`src/rtl/seq_mag_comparator.sv`:
```
// Sequential magnitude comparator: walks DIGIT-bit slices MSB-first, exits on the first mismatch.
// Optional two's-complement mode is enabled by defining SEQ_MAG_COMPARATOR_SIGNED_EN.
module seq_mag_comparator #(
  parameter int unsigned WIDTH = 8,
  parameter int unsigned DIGIT = 2
) (
  input  logic             clk,
  input  logic             rst,
  input  logic             start,
  input  logic [WIDTH-1:0] a,
  input  logic [WIDTH-1:0] b,
`ifdef SEQ_MAG_COMPARATOR_SIGNED_EN
  input  logic             signed_mode,
`endif
  output logic             busy,
  output logic             done,
  output logic             gt,
  output logic             eq,
  output logic             lt
);

  localparam int unsigned NumSlices = WIDTH / DIGIT;
  localparam int unsigned IdxW      = (NumSlices > 1) ? $clog2(NumSlices) : 1;

  typedef enum logic [0:0] {StIdle, StCompare} state_e;

  state_e           r_state;
  state_e           w_state_nxt;
  logic [WIDTH-1:0] r_a;
  logic [WIDTH-1:0] r_b;
  logic [IdxW-1:0]  r_idx;
  logic             r_done;
  logic             r_gt;
  logic             r_eq;
  logic             r_lt;

  logic [WIDTH-1:0] w_msb_flip;
  logic [DIGIT-1:0] w_slice_a;
  logic [DIGIT-1:0] w_slice_b;
  logic             w_accept;
  logic             w_compare;
  logic             w_slice_ne;
  logic             w_last;

  // Inverting both MSBs maps two's complement ordering onto unsigned ordering.
`ifdef SEQ_MAG_COMPARATOR_SIGNED_EN
  assign w_msb_flip = {signed_mode, {(WIDTH-1){1'b0}}};
`else
  assign w_msb_flip = '0;
`endif

  assign w_accept   = start && (r_state == StIdle);
  assign w_compare  = (r_state == StCompare);
  assign w_slice_a  = r_a[WIDTH-1 -: DIGIT];
  assign w_slice_b  = r_b[WIDTH-1 -: DIGIT];
  assign w_slice_ne = (w_slice_a != w_slice_b);
  assign w_last     = (r_idx == '0);

  // State register
  always_ff @(posedge clk) begin
    if (rst) begin
      r_state <= StIdle;
    end else begin
      r_state <= w_state_nxt;
    end
  end

  // Next-state logic
  always_comb begin
    w_state_nxt = r_state;
    unique case (r_state)
      StIdle: begin
        if (start) begin
          w_state_nxt = StCompare;
        end
      end
      StCompare: begin
        if (w_slice_ne || w_last) begin
          w_state_nxt = StIdle;
        end
      end
      default: w_state_nxt = StIdle;
    endcase
  end

  // Output logic
  always_comb begin
    busy = 1'b0;
    unique case (r_state)
      StIdle:    busy = 1'b0;
      StCompare: busy = 1'b1;
      default:   busy = 1'b0;
    endcase
  end

  // Operands shift left so the slice under test is always the top DIGIT bits.
  always_ff @(posedge clk) begin
    if (rst) begin
      r_a    <= '0;
      r_b    <= '0;
      r_idx  <= '0;
      r_done <= 1'b0;
      r_gt   <= 1'b0;
      r_eq   <= 1'b0;
      r_lt   <= 1'b0;
    end else begin
      r_done <= 1'b0;
      if (w_accept) begin
        r_a   <= a ^ w_msb_flip;
        r_b   <= b ^ w_msb_flip;
        r_idx <= IdxW'(NumSlices - 1);
      end else if (w_compare) begin
        if (w_slice_ne) begin
          r_gt   <= (w_slice_a > w_slice_b);
          r_lt   <= (w_slice_a < w_slice_b);
          r_eq   <= 1'b0;
          r_done <= 1'b1;
        end else if (w_last) begin
          r_gt   <= 1'b0;
          r_lt   <= 1'b0;
          r_eq   <= 1'b1;
          r_done <= 1'b1;
        end else begin
          r_a   <= r_a << DIGIT;
          r_b   <= r_b << DIGIT;
          r_idx <= r_idx - IdxW'(1);
        end
      end
    end
  end

  assign done = r_done;
  assign gt   = r_gt;
  assign eq   = r_eq;
  assign lt   = r_lt;

endmodule

```
`config.mk`:
```
export PLATFORM = asap7
export DESIGN_NAME = seq_mag_comparator
export DESIGN_NICKNAME = d
export VERILOG_FILES = /design/src/rtl/seq_mag_comparator.sv
export SDC_FILE = /design/constraint.sdc
export NUM_CORES = 1
export LEC_CHECK = 0
export ABC_AREA = 1
export BUFFER_PORTS_ARGS = -buffer_cell BUFx2_ASAP7_75t_R
export CELL_PAD_IN_SITES_DETAIL_PLACEMENT = 1
export CELL_PAD_IN_SITES_GLOBAL_PLACEMENT = 1
export CORE_MARGIN = 1.5
export CORE_UTILIZATION = 40
export CORNER = TC
export CTS_BUF_LIST = BUFx4_ASAP7_75t_R
export DETAILED_ROUTE_END_ITERATION = 8
export GPL_ROUTABILITY_DRIVEN = 0
export PLACE_DENSITY_LB_ADDON = 0.1
export SYNTH_ARGS = -nofsm -noshare
export SYNTH_HDL_FRONTEND = slang
export SYNTH_SLANG_ARGS = --single-unit
export TNS_END_PERCENT = 30
```
`constraint.sdc`:
```
# times in ps, capacitances in fF
create_clock -name clk -period 380 [get_ports clk]
set_input_delay 19 -clock clk [delete_from_list [all_inputs] [get_ports clk]]
set_output_delay 19 -clock clk [all_outputs]
set_load 10 [all_outputs]
```
==> impl_metrics.xml, run 1 <==
<?xml version="1.0" encoding="UTF-8"?>
<metrics>
  <group name="status">
    <metric name="run_status" unit="">complete, no violations</metric>
  </group>
  <group name="sta">
    <metric name="measured_slew_at_the_worst_slew_check_pin" unit="ps">130</metric>
    <metric name="post-route-min-period" unit="ps">271</metric>
    <metric name="unrepaired_setup_endpoints_after_global_routing" unit="">false</metric>
    <metric name="worst_case_headroom_to_the_max_slew_limit" unit="%">59.4</metric>
    <metric name="report.final.slew_viol_count" unit="">0</metric>
    <metric name="post-route-period-util" unit="%">71.3</metric>
    <metric name="fin_tns_setup" unit="ps">0</metric>
    <metric name="final.setup_skew" unit="ps">2.39</metric>
    <metric name="hold_violations" unit="">0</metric>
    <metric name="max_clock_freq" unit="GHz">3.69</metric>
    <metric name="setup_violations" unit="">0</metric>
  </group>
  <group name="drt">
    <metric name="avgViaCountPerCell" unit="">5.85</metric>
    <metric name="drt_pre_antenna_iters" unit="">3</metric>
    <metric name="via_count" unit="">1422</metric>
    <metric name="ant_nets" unit="">0</metric>
    <metric name="post-route-drc-count" unit="">0</metric>
    <metric name="routed_wirelength" unit="um">402</metric>
    <metric name="first_iter_violations" unit="">36</metric>
    <metric name="wl_per_cell" unit="um">1.65</metric>
  </group>
  <group name="grt">
    <metric name="vias_in_the_first_global_route" unit="">1439</metric>
    <metric name="overflow" unit="">0</metric>
    <metric name="grt_start_max_net_pins" unit="">23</metric>
    <metric name="grt_first_pass_wirelength" unit="um">670</metric>
    <metric name="track_usage" unit="%">5.15</metric>
  </group>
  <group name="floorplanning">
    <metric name="die_area" unit="um^2">104</metric>
    <metric name="die_width" unit="um">10.2</metric>
    <metric name="floorplan.initialDensity" unit="%">41.1</metric>
    <metric name="die_height" unit="um">10.2</metric>
    <metric name="top_level_ports" unit="">24</metric>
    <metric name="total_number_of_placement_rows" unit="">26</metric>
    <metric name="core" unit="um^2">50.4</metric>
  </group>
  <group name="worst_setup_path">
    <metric name="crit_fanout" unit="">11</metric>
    <metric name="regToRegStartpoint" unit="">r_state</metric>
    <metric name="worst-path-stages" unit="">5</metric>
    <metric name="r2r_setup_slack" unit="ps">109</metric>
    <metric name="worst_r2r_path_depth" unit="">5</metric>
    <metric name="cp.buffers_inverters" unit="">2</metric>
    <metric name="cp-startpoint" unit="">r_state</metric>
    <metric name="timing.critical_path.from_type" unit="">flop</metric>
    <metric name="kind_of_critical_path" unit="">reg -&gt; reg</metric>
    <metric name="critical_path.top_delay_family" unit="">buffers and inverters</metric>
    <metric name="regToRegEndpoint" unit="">r_a[1]</metric>
    <metric name="crit_slowest_cell" unit="">DFFHQNx1</metric>
    <metric name="critical_path_sink_type" unit="">flop</metric>
    <metric name="cp_cell_sequence" unit="">BUFx3 -&gt; AOI21x1 -&gt; BUFx3 -&gt; OAI21x1 -&gt; AOI21x1</metric>
    <metric name="worst_path_largest_cell_delay" unit="ps">85</metric>
    <metric name="critPathRequiredTime" unit="ps">420</metric>
    <metric name="worst-endpoint-arrival" unit="ps">311</metric>
  </group>
  <group name="min_path">
    <metric name="whs_path_depth" unit="">5</metric>
    <metric name="min_delay_worst_endpoint" unit="">r_b[1]</metric>
    <metric name="min_path_type" unit="">in -&gt; reg</metric>
    <metric name="holdCritStartpoint" unit="">b[1]</metric>
  </group>
  <group name="logic_synthesis">
    <metric name="synth_compound_gate_area_share" unit="%">27.7</metric>
    <metric name="synth_comb_area_leader" unit="">compound AO/OA/AOI/OAI gates</metric>
    <metric name="yosysWarnings" unit="">1</metric>
    <metric name="adder_cell_share_of_the_synthesized_area" unit="%">0.633</metric>
    <metric name="netlist_area" unit="um^2">20.7</metric>
    <metric name="synthesis.area_per_instance" unit="um^2">0.124</metric>
    <metric name="yosys.area_share.xor_xnor" unit="%">3.09</metric>
    <metric name="postSynthCellCount" unit="">167</metric>
    <metric name="syn_nets" unit="">186</metric>
    <metric name="synth.yosys.seq_area_share" unit="%">32.3</metric>
    <metric name="post_synth_and_or_nand_nor_area_fraction" unit="%">24.5</metric>
    <metric name="synth.distinct_cells" unit="">23</metric>
    <metric name="postSynthRegisterBits" unit="">23</metric>
  </group>
  <group name="clocking">
    <metric name="tritoncts" unit="">done</metric>
    <metric name="cts_repair_resize_count" unit="">0</metric>
    <metric name="tritoncts_num_sinks" unit="">23</metric>
    <metric name="path_clk_slew" unit="ps">26</metric>
    <metric name="clock_buffer_count_from_cts" unit="">3</metric>
    <metric name="cts_max_level" unit="">1</metric>
    <metric name="clk_latency" unit="ps">53</metric>
    <metric name="clockRootBuffer" unit="">BUFx4</metric>
    <metric name="clockBufferDepth" unit="">2</metric>
  </group>
  <group name="cells_and_area">
    <metric name="total_non_filler_cell_area_in_the_finished_layout" unit="um^2">23.9</metric>
    <metric name="final_core_utilization" unit="%">47.4</metric>
    <metric name="num-nets-final" unit="">211</metric>
    <metric name="insertedDiodeCount" unit="">0</metric>
    <metric name="ff_latch_area" unit="um^2">6.71</metric>
    <metric name="layout-drive-gt1-share" unit="%">24.6</metric>
    <metric name="synthToLayoutAreaGrowth" unit="%">15.2</metric>
    <metric name="multi_input_area" unit="um^2">11.6</metric>
    <metric name="finish.cell_count_without_fillers" unit="">243</metric>
    <metric name="layout.filler_cells" unit="">369</metric>
  </group>
  <group name="pwr">
    <metric name="total_power" unit="uW">211</metric>
    <metric name="ir_drop" unit="mV">1.37</metric>
    <metric name="power.leakage" unit="nW">18.5</metric>
    <metric name="power-per-cell-area" unit="nW/um^2">8830</metric>
  </group>
  <group name="place">
    <metric name="post_place_cell_area" unit="um^2">23.2</metric>
    <metric name="placement.io_buffers" unit="">23</metric>
    <metric name="place.detailed.instances" unit="">235</metric>
    <metric name="hpwl" unit="um">307</metric>
  </group>
  <group name="flow_run">
    <metric name="drv_cap" unit="">0</metric>
  </group>
</metrics>
## routing by layer
layer | wire length [um] | GRT usage [%] | vias to the layer above
M1 | - | - | 593
M2 | 153 | 10.3 | 763
M3 | 202 | 10.6 | 48
M4 | 25 | 2.08 | 18
M5 | 20 | 2.03 | 0
M6 | 0 | 0 | 0
M7 | 0 | 0 | -
## layout make-up
type                       count  area share, %
clock buffer                   4           1.71
inverter                      29           5.56
multi-input combinational    104           48.6
sequential                    23           28.1
tap                           52           6.35
timing repair buffer          31           9.71
## where the power goes
group / internal (mW) / total (mW) / switching, mW
clock network: 0.0190 / 0.0416 / 0.0226
registers: 0.0830 / 0.0887 / 0.00563
logic: 0.0285 / 0.0805 / 0.0520
## what timing repair did
action / CTS / global route
hold endpoints to repair: 4 / 0
endpoints found under the setup margin: 0 / 0
setup buffers: 0 / 0
hold buffers: 4 / 0
## state kept, by name, summed over array words and instances (netlist names)
register  count
lt            1
r_a           8
r_idx         2
done          1
r_state       1
eq            1
r_b           8
gt            1
## how the worst max path moves through the flow
stage / end
4_1_cts: r_a[1]
3_5_place_dp: r_b[2]
2_1_floorplan: r_a[0]
5_1_grt: r_a[1]
6_report: r_a[1]
3_3_place_gp: r_b[2]
## cells by family (layout without fill, tap and decap cells)
kind of cell             count (synthesis)  in the layout
flip-flops                              23             23
adder cells (fa/ha/maj)                  1              1
buffers and inverters                   40             64
AND/OR/NAND/NOR                         46             46
AO/OA/AOI/OAI                           53             53
XOR/XNOR                                 4              4
## per-stage QoR
step	setup slack [ps]	hold WS, ps
2_1_floorplan	142	28.2
3_3_place_gp	117	55.2
3_5_place_dp	113	56.3
4_1_cts	110	12.0
5_1_grt	100	11.5
6_report	109	11.9
## Yosys cell counts
cell type | count | area [um^2]
INVx1 | 27 | 1.18
DFFHQNx1 | 23 | 6.71
AOI21x1 | 21 | 2.45
OAI21x1 | 16 | 1.87
AND3x1 | 14 | 1.22
AO21x1 | 14 | 1.22
NAND3x1 | 13 | 2.08
NAND2x1 | 7 | 0.612
BUFx2 | 6 | 0.437
NOR2x1 | 5 | 0.437
OR3x1 | 4 | 0.350
BUFx6f | 3 | 0.437
OA21x2 | 2 | 0.204
XNOR2x2 | 2 | 0.321
XOR2x2 | 2 | 0.321
BUFx4 | 1 | 0.102
BUFx4f | 1 | 0.117
INVx2 | 1 | 0.0583
INVx4 | 1 | 0.0875
MAJx2 | 1 | 0.131
NAND2x2 | 1 | 0.146
NOR2x2 | 1 | 0.146
OR2x2 | 1 | 0.0875
## worst register-to-register path, stage delays in order, from the launching register on
cell      delay [ps]
DFFHQNx1          85
BUFx3             45
AOI21x1           49
BUFx3             48
OAI21x1           17
AOI21x1           14
## cell usage in the layout (no fill, tap or decap), types with 2 or more instances in the layout
master / count
XNOR2x2: 2
OAI21x1: 16
OR3x1: 4
NAND2x1: 7
DFFHQNx1: 23
AND3x1: 14
INVx1: 27
BUFx2: 27
AO21x1: 14
OA21x2: 2
AOI21x1: 21
XOR2x2: 2
BUFx3: 4
BUFx4: 4
NAND3x1: 13
NOR2x1: 5
Power figures use the tool's default switching activity.
==> run 2: changes to the inputs <==
==> constraint.sdc (replaced) <==
# times in ps, capacitances in fF
create_clock -name clk -period 250 [get_ports clk]
set_input_delay 12.5 -clock clk [delete_from_list [all_inputs] [get_ports clk]]
set_output_delay 12.5 -clock clk [all_outputs]
set_load 10 [all_outputs]
==> run 2 against run 1 <==
  * Register-to-register slack got worse by 92 ps
  * Die area stayed put
  * Sequential power is 51% higher
  * Via count is essentially flat
  * Critical path type unchanged
  * Global-route usage decreased by 0.24 points
  * Sequential share of layout area is 0.55 points lower
  * Worst setup slack lost 92 ps
  * Non-clock buffer count rose by 5
  * Combinational power increased by 59%
  * Design area is 2.0% higher
  * Fmax rose by 16%
  * Critical path depth up 1
==> impl_metrics.xml, run 2 (synthesis results as in run 1) <==
<?xml version="1.0" encoding="UTF-8"?>
<metrics>
  <group name="cells_and_area">
    <metric name="layout-drive-gt1-share" unit="%">26.5</metric>
    <metric name="insertedDiodeCount" unit="">0</metric>
    <metric name="final_core_utilization" unit="%">48.3</metric>
    <metric name="mostFrequentLayoutCell" unit="">BUFx2</metric>
    <metric name="finish.cell_count_without_fillers" unit="">248</metric>
    <metric name="layout.filler_cells" unit="">364</metric>
    <metric name="ff_latch_area" unit="um^2">6.71</metric>
    <metric name="layout.cells.most_common_list" unit="">28 x BUFx2, 27 x INVx1, 23 x DFFHQNx1</metric>
    <metric name="num-nets-final" unit="">216</metric>
    <metric name="synthToLayoutAreaGrowth" unit="%">17.5</metric>
    <metric name="reg.largest.list" unit="">r_a x8, r_b x8, r_idx x2</metric>
    <metric name="multi_input_area" unit="um^2">11.6</metric>
  </group>
  <group name="grt">
    <metric name="grt_first_pass_wirelength" unit="um">646</metric>
    <metric name="grt_start_max_net_pins" unit="">17</metric>
    <metric name="vias_in_the_first_global_route" unit="">1450</metric>
    <metric name="overflow" unit="">0</metric>
    <metric name="track_usage" unit="%">4.91</metric>
  </group>
  <group name="sta">
    <metric name="report.final.slew_viol_count" unit="">0</metric>
    <metric name="measured_slew_at_the_worst_slew_check_pin" unit="ps">99.5</metric>
    <metric name="unrepaired_setup_endpoints_after_global_routing" unit="">false</metric>
    <metric name="fin_tns_setup" unit="ps">0</metric>
    <metric name="max_clock_freq" unit="GHz">4.29</metric>
    <metric name="hold_violations" unit="">0</metric>
    <metric name="final.setup_skew" unit="ps">3.01</metric>
    <metric name="post-route-min-period" unit="ps">233</metric>
    <metric name="setup_violations" unit="">0</metric>
    <metric name="worst_case_headroom_to_the_max_slew_limit" unit="%">68.9</metric>
    <metric name="post-route-period-util" unit="%">93.3</metric>
  </group>
  <group name="pwr">
    <metric name="seqPwrFrac" unit="%">41.4</metric>
    <metric name="net_switching" unit="uW">122</metric>
    <metric name="power-per-cell-area" unit="nW/um^2">13300</metric>
    <metric name="ir_drop" unit="mV">2.67</metric>
    <metric name="power.leakage" unit="nW">19.3</metric>
    <metric name="p_int" unit="uW">203</metric>
    <metric name="power_frac_clock" unit="%">19.3</metric>
    <metric name="power.share.switching" unit="%">37.6</metric>
    <metric name="power_frac_comb" unit="%">39.3</metric>
    <metric name="total_power" unit="uW">325</metric>
  </group>
  <group name="worst_setup_path">
    <metric name="regToRegEndpoint" unit="">r_a[3]</metric>
    <metric name="kind_of_critical_path" unit="">reg -&gt; reg</metric>
    <metric name="crit_slowest_cell" unit="">DFFHQNx1</metric>
    <metric name="crit_fanout" unit="">9</metric>
    <metric name="worst_r2r_path_depth" unit="">6</metric>
    <metric name="critical_path_sink_type" unit="">flop</metric>
    <metric name="r2r_setup_slack" unit="ps">17</metric>
    <metric name="timing.critical_path.from_type" unit="">flop</metric>
    <metric name="worst_path_largest_cell_delay" unit="ps">71</metric>
    <metric name="worst_path_most_repeated_cell" unit="">AOI21x1</metric>
    <metric name="cp_cell_sequence" unit="">XNOR2x2 -&gt; NAND2x2 -&gt; AOI21x1 -&gt; BUFx6f -&gt; NAND3x1 -&gt; AOI21x1</metric>
    <metric name="regToRegStartpoint" unit="">r_b[7]</metric>
    <metric name="critPathRequiredTime" unit="ps">298</metric>
    <metric name="worst-endpoint-arrival" unit="ps">282</metric>
  </group>
  <group name="floorplanning">
    <metric name="die_area" unit="um^2">104</metric>
    <metric name="die_width" unit="um">10.2</metric>
    <metric name="die_height" unit="um">10.2</metric>
    <metric name="floorplan.initialDensity" unit="%">41.1</metric>
    <metric name="top_level_ports" unit="">24</metric>
    <metric name="core" unit="um^2">50.4</metric>
    <metric name="total_number_of_placement_rows" unit="">26</metric>
  </group>
  <group name="clocking">
    <metric name="cts_max_level" unit="">1</metric>
    <metric name="clockRootBuffer" unit="">BUFx4</metric>
    <metric name="clockBufferDepth" unit="">2</metric>
    <metric name="tritoncts_num_sinks" unit="">23</metric>
    <metric name="clk_latency" unit="ps">53</metric>
    <metric name="tritoncts" unit="">done</metric>
    <metric name="clock_buffer_count_from_cts" unit="">3</metric>
    <metric name="cts_post_setup_buffers_inserted" unit="">0</metric>
    <metric name="path_clk_slew" unit="ps">25</metric>
  </group>
  <group name="place">
    <metric name="hpwl" unit="um">302</metric>
    <metric name="place.detailed.instances" unit="">239</metric>
    <metric name="placement.io_buffers" unit="">23</metric>
  </group>
  <group name="drt">
    <metric name="avgViaCountPerCell" unit="">5.74</metric>
    <metric name="m3_wirelength" unit="um">186</metric>
    <metric name="route.m4.wl" unit="um">31</metric>
    <metric name="first_iter_violations" unit="">26</metric>
    <metric name="drt_pre_antenna_iters" unit="">2</metric>
    <metric name="wl_per_cell" unit="um">1.56</metric>
    <metric name="drt-m2-wl" unit="um">152</metric>
    <metric name="post-route-drc-count" unit="">0</metric>
    <metric name="routed_wirelength" unit="um">386</metric>
    <metric name="via_count" unit="">1423</metric>
    <metric name="ant_nets" unit="">0</metric>
  </group>
  <group name="status">
    <metric name="run_status" unit="">complete, no violations</metric>
  </group>
  <group name="min_path">
    <metric name="min_path_type" unit="">in -&gt; reg</metric>
    <metric name="min_delay_worst_endpoint" unit="">r_b[2]</metric>
    <metric name="whs_path_depth" unit="">3</metric>
    <metric name="holdCritStartpoint" unit="">rst</metric>
  </group>
  <group name="flow_run">
    <metric name="drv_cap" unit="">0</metric>
  </group>
</metrics>
-- run 2: cell types whose count changed in the layout (fill, tap and decap cells not counted), sizes merged --
cell,change
BUF,+5
-- run 2: worst max-delay path, delay by kind of cell (launching register included) --
family	cells	cell delay, ps
simple gates	2	35
xor+xnor	1	46
buf+inv	1	34
compound gates	2	38
flops	1	71
-- run 2: area by class of cell --
class	instances	area share, %
inverter	29	5.45
timing repair buffer	36	11.5
multi-input combinational	104	47.6
sequential	23	27.5
tap	52	6.22
clock buffer	4	1.68
-- run 2: how the worst max path moves through the flow --
stage	from	to	cells after the start	slack, ps
floorplan	r_b[7]	r_a[0]	6	12
global route	r_idx[0]	r_a[4]	6	5
detailed placement	r_a[6]	r_b[6]	6	15
global placement	r_a[6]	r_b[7]	6	18
finish	r_b[7]	r_a[3]	6	17
CTS	r_a[6]	r_b[6]	6	17
-- run 2: power by group through the flow --
| stage | registers (mW) | logic [mW] | clock network, mW |
|---|---|---|---|
| final | 0.134 | 0.128 | 0.0628 |
| after global routing | 0.135 | 0.134 | 0.0663 |
| after CTS | 0.134 | 0.129 | 0.0638 |
| after detailed placement | 0.139 | 0.128 | 0 |
| after global placement | 0.139 | 0.127 | 0 |
| after floorplan | 0.137 | 0.112 | 0 |
-- run 2: metal layers --
layer  global-route usage (%)  part of all wire (%)  vias up
M1                          -                     -      603
M2                       9.85                    39      761
M3                       10.1                    48       45
M4                       2.20                   8.0       14
M5                       1.70                   4.1        0
M6                          0                     0        0
M7                          0                     0        -
-- run 2: stage by stage --
stage	instance area, um^2	worst slack (ps)	hold slack, ps
2_1_floorplan	20.7	12.1	21.7
3_3_place_gp	23.6	17.8	48.7
3_5_place_dp	23.6	14.9	48.4
4_1_cts	24.4	16.7	3.19
5_1_grt	24.4	5.48	4.54
6_report	24.4	16.7	3.42
-- run 2: what timing repair did --
action | in CTS | in global routing
setup endpoints to repair | 0 | 0
endpoints found under the hold margin | 7 | 0
hold buffers | 5 | 0
gates resized for setup | 0 | 0
==> run 3: changes to the inputs <==
--- a/config.mk
+++ b/config.mk
@@ -5,7 +5,6 @@
 export SDC_FILE = /design/constraint.sdc
 export NUM_CORES = 1
 export LEC_CHECK = 0
-export ABC_AREA = 1
 export BUFFER_PORTS_ARGS = -buffer_cell BUFx2_ASAP7_75t_R
 export CELL_PAD_IN_SITES_DETAIL_PLACEMENT = 1
 export CELL_PAD_IN_SITES_GLOBAL_PLACEMENT = 1
@@ -16,6 +15,7 @@
 export DETAILED_ROUTE_END_ITERATION = 8
 export GPL_ROUTABILITY_DRIVEN = 0
 export PLACE_DENSITY_LB_ADDON = 0.1
+export REMOVE_ABC_BUFFERS = 1
 export SYNTH_ARGS = -nofsm -noshare
 export SYNTH_HDL_FRONTEND = slang
 export SYNTH_SLANG_ARGS = --single-unit
==> run 3 against run 2 <==
  * The run now ends with negative hold slack unresolved
  * Core utilization up 2.6 points
  * Combinational power shrank 39%
  * Register-to-register slack improved by 4 ps
  * Design area fell by 15%
  * Largest cell class unchanged
  * First-iteration DRC count is 50% higher
  * Die area shrank 12%
  * Synthesized area shrank 17%
  * Critical path type is now reg -> out
  * Flip-flop and latch count stayed put
==> impl_metrics.xml, run 3 <==
<?xml version="1.0" encoding="UTF-8"?>
<metrics>
  <group name="status">
    <metric name="run_status" unit="">finished, violations left</metric>
    <metric name="violations" unit="">negative hold slack</metric>
  </group>
  <group name="cells_and_area">
    <metric name="mostFrequentLayoutCell" unit="">BUFx2</metric>
    <metric name="layout-drive-gt1-share" unit="%">44.0</metric>
    <metric name="synthToLayoutAreaGrowth" unit="%">20.6</metric>
    <metric name="insertedDiodeCount" unit="">0</metric>
    <metric name="layout.filler_cells" unit="">276</metric>
    <metric name="reg.largest.list" unit="">r_a x8, r_b x8, r_idx x2</metric>
    <metric name="total_non_filler_cell_area_in_the_finished_layout" unit="um^2">20.7</metric>
    <metric name="num-nets-final" unit="">179</metric>
    <metric name="layout.cells.most_common_list" unit="">29 x BUFx2, 23 x DFFHQNx1, 13 x INVx1, 13 x AO21x1, 12 x OA211x2</metric>
  </group>
  <group name="sta">
    <metric name="setup_violations" unit="">0</metric>
    <metric name="postLayoutSetupSlackWorst" unit="ps">13.6</metric>
    <metric name="final.setup_skew" unit="ps">2.54</metric>
    <metric name="worst_case_headroom_to_the_max_slew_limit" unit="%">74.1</metric>
    <metric name="max_clock_freq" unit="GHz">4.23</metric>
    <metric name="measured_slew_at_the_worst_slew_check_pin" unit="ps">82.7</metric>
    <metric name="unrepaired_setup_endpoints_after_global_routing" unit="">false</metric>
    <metric name="fin_tns_setup" unit="ps">0</metric>
    <metric name="hold_violations" unit="">2</metric>
    <metric name="post-route-min-period" unit="ps">236</metric>
    <metric name="post-route-period-util" unit="%">94.5</metric>
    <metric name="report.final.slew_viol_count" unit="">0</metric>
    <metric name="finalHoldWorstSlack" unit="ps">-1.74</metric>
  </group>
  <group name="clocking">
    <metric name="cts_post_setup_buffers_inserted" unit="">0</metric>
    <metric name="tritoncts_num_sinks" unit="">23</metric>
    <metric name="tritoncts" unit="">done</metric>
    <metric name="path_clk_slew" unit="ps">25</metric>
    <metric name="clockBufferDepth" unit="">2</metric>
    <metric name="clock_buffer_count_from_cts" unit="">3</metric>
    <metric name="clockRootBuffer" unit="">BUFx4</metric>
    <metric name="clk_latency" unit="ps">53</metric>
    <metric name="cts_max_level" unit="">1</metric>
  </group>
  <group name="drt">
    <metric name="first_iter_violations" unit="">39</metric>
    <metric name="via_count" unit="">1199</metric>
    <metric name="post-route-drc-count" unit="">0</metric>
    <metric name="ant_nets" unit="">0</metric>
    <metric name="avgViaCountPerCell" unit="">5.85</metric>
    <metric name="drt_pre_antenna_iters" unit="">3</metric>
    <metric name="routed_wirelength" unit="um">337</metric>
    <metric name="wl_per_cell" unit="um">1.64</metric>
  </group>
  <group name="grt">
    <metric name="globalRoutem2Util" unit="%">11.1</metric>
    <metric name="track_usage" unit="%">4.93</metric>
    <metric name="overflow" unit="">0</metric>
    <metric name="grt_util_m3" unit="%">9.04</metric>
    <metric name="m4_usage" unit="%">1.82</metric>
    <metric name="vias_in_the_first_global_route" unit="">1269</metric>
    <metric name="grt_start_max_net_pins" unit="">17</metric>
    <metric name="grt_first_pass_wirelength" unit="um">571</metric>
    <metric name="globalRoute.busiestLayer" unit="">M2</metric>
  </group>
  <group name="place">
    <metric name="post_place_cell_area" unit="um^2">19.8</metric>
    <metric name="placement.io_buffers" unit="">23</metric>
    <metric name="pre_cts_ws" unit="ps">21.4</metric>
    <metric name="hpwl" unit="um">258</metric>
  </group>
  <group name="worst_setup_path">
    <metric name="timing.critical_path.from_type" unit="">flop</metric>
    <metric name="critPathRequiredTime" unit="ps">238</metric>
    <metric name="kind_of_critical_path" unit="">reg -&gt; out</metric>
    <metric name="critical_path_sink_type" unit="">primary output</metric>
    <metric name="crit_fanout" unit="">9</metric>
    <metric name="worst-endpoint-arrival" unit="ps">224</metric>
  </group>
  <group name="floorplanning">
    <metric name="top_level_ports" unit="">24</metric>
    <metric name="die_area" unit="um^2">91.1</metric>
    <metric name="die_width" unit="um">9.55</metric>
    <metric name="die_height" unit="um">9.55</metric>
    <metric name="total_number_of_placement_rows" unit="">23</metric>
    <metric name="floorplan.initialDensity" unit="%">42.3</metric>
    <metric name="core" unit="um^2">40.6</metric>
  </group>
  <group name="logic_synthesis">
    <metric name="synth.yosys.seq_area_share" unit="%">39.1</metric>
    <metric name="postSynthRegisterBits" unit="">23</metric>
    <metric name="postSynth.topFlopCell" unit="">DFFHQNx1</metric>
    <metric name="post_synth_main_area_contributors" unit="">DFFHQNx1 39%, OA211x2 8.2%, AO21x1 6.6%, NAND2x1 5.6%, NOR2x1 5.6%</metric>
    <metric name="postSynthCellCount" unit="">128</metric>
    <metric name="yosys-top-cells-count" unit="">23 x DFFHQNx1, 13 x AO21x1, 13 x INVx1, 12 x OA211x2</metric>
    <metric name="synth.distinct_cells" unit="">30</metric>
    <metric name="synth.top_cell.area_share" unit="%">39.1</metric>
    <metric name="yosysTopAreaCell" unit="">DFFHQNx1</metric>
    <metric name="netlist_area" unit="um^2">17.1</metric>
    <metric name="yosysWarnings" unit="">1</metric>
    <metric name="synthesis.area_per_instance" unit="um^2">0.134</metric>
    <metric name="yosys.cell_count.top_type" unit="">DFFHQNx1</metric>
    <metric name="asyncSetResetFlopFracSynth" unit="%">0</metric>
  </group>
  <group name="pwr">
    <metric name="seqPwrFrac" unit="%">48.5</metric>
    <metric name="net_switching" unit="uW">83.4</metric>
    <metric name="ir_drop" unit="mV">4.09</metric>
    <metric name="power-per-cell-area" unit="nW/um^2">13200</metric>
    <metric name="power_frac_clock" unit="%">22.9</metric>
    <metric name="p_int" unit="uW">190</metric>
    <metric name="power.share.switching" unit="%">30.5</metric>
    <metric name="power.leakage" unit="nW">16.3</metric>
    <metric name="power_frac_comb" unit="%">28.6</metric>
  </group>
  <group name="min_path">
    <metric name="min_path_type" unit="">in -&gt; reg</metric>
  </group>
  <group name="flow_run">
    <metric name="drv_cap" unit="">0</metric>
  </group>
</metrics>
==> run 3: worst max-delay path, stage by stage (launching register included) <==
cell and delay [ps]:
DFFHQNx1 70, BUFx3 36, INVx2 20, BUFx2 42
==> run 3: power groups by stage <==
stage | logic [mW] | registers, mW | clock network, mW
6_report | 0.0782 | 0.133 | 0.0627
5_1_grt | 0.0823 | 0.134 | 0.0669
4_1_cts | 0.0791 | 0.133 | 0.0639
3_5_place_dp | 0.0769 | 0.138 | 0
3_3_place_gp | 0.0763 | 0.137 | 0
2_1_floorplan | 0.0575 | 0.138 | 0
==> run 3: metrics by stage <==
step	cells	total power [mW]	hold WS, ps	utilization (%)
after floorplan	120	0.195	7.21	-
after global placement	195	0.214	43.4	48.9
after detailed placement	195	0.214	44.3	48.9
after CTS	205	0.276	0.0108	51.0
after global routing	205	0.283	0.585	51.0
final	205	0.274	-1.74	51.0
==> run 3: final timing paths <==
path,start,end,slack [ps],cells after the start
min,rst,eq,-2,3
min reg2reg,eq,eq,58,1
max reg2reg,r_a[6],r_a[3],21,5
max,r_state,busy,14,3
==> run 3: area by class of cell <==
cell class / instances / area [um^2] / area share (%)
clock buffer: 4 / 0.408 / 1.97
inverter: 14 / 0.627 / 3.03
tap: 46 / 1.34 / 6.49
multi-input combinational: 83 / 8.95 / 43.3
sequential: 23 / 6.71 / 32.4
timing repair buffer: 35 / 2.64 / 12.8
==> run 3: logic make-up after synthesis <==
logic type | share of synthesized area, %
XOR/XNOR | 2.81
AND/OR/NAND/NOR | 21.3
AO/OA/AOI/OAI | 28.1
buffers and inverters | 8.67
flip-flops | 39.1
==> run 3: routing by layer <==
metal / part of all wire, % / wire (um)
M2: 45 / 150
M3: 44 / 147
M4: 6.5 / 22
M5: 4.7 / 16
M6: 0 / 0
M7: 0 / 0
==> run 3: what timing repair did <==
item,in CTS,in global routing
endpoints found under the hold margin,7,0
hold buffers,6,0
resized for setup,0,0
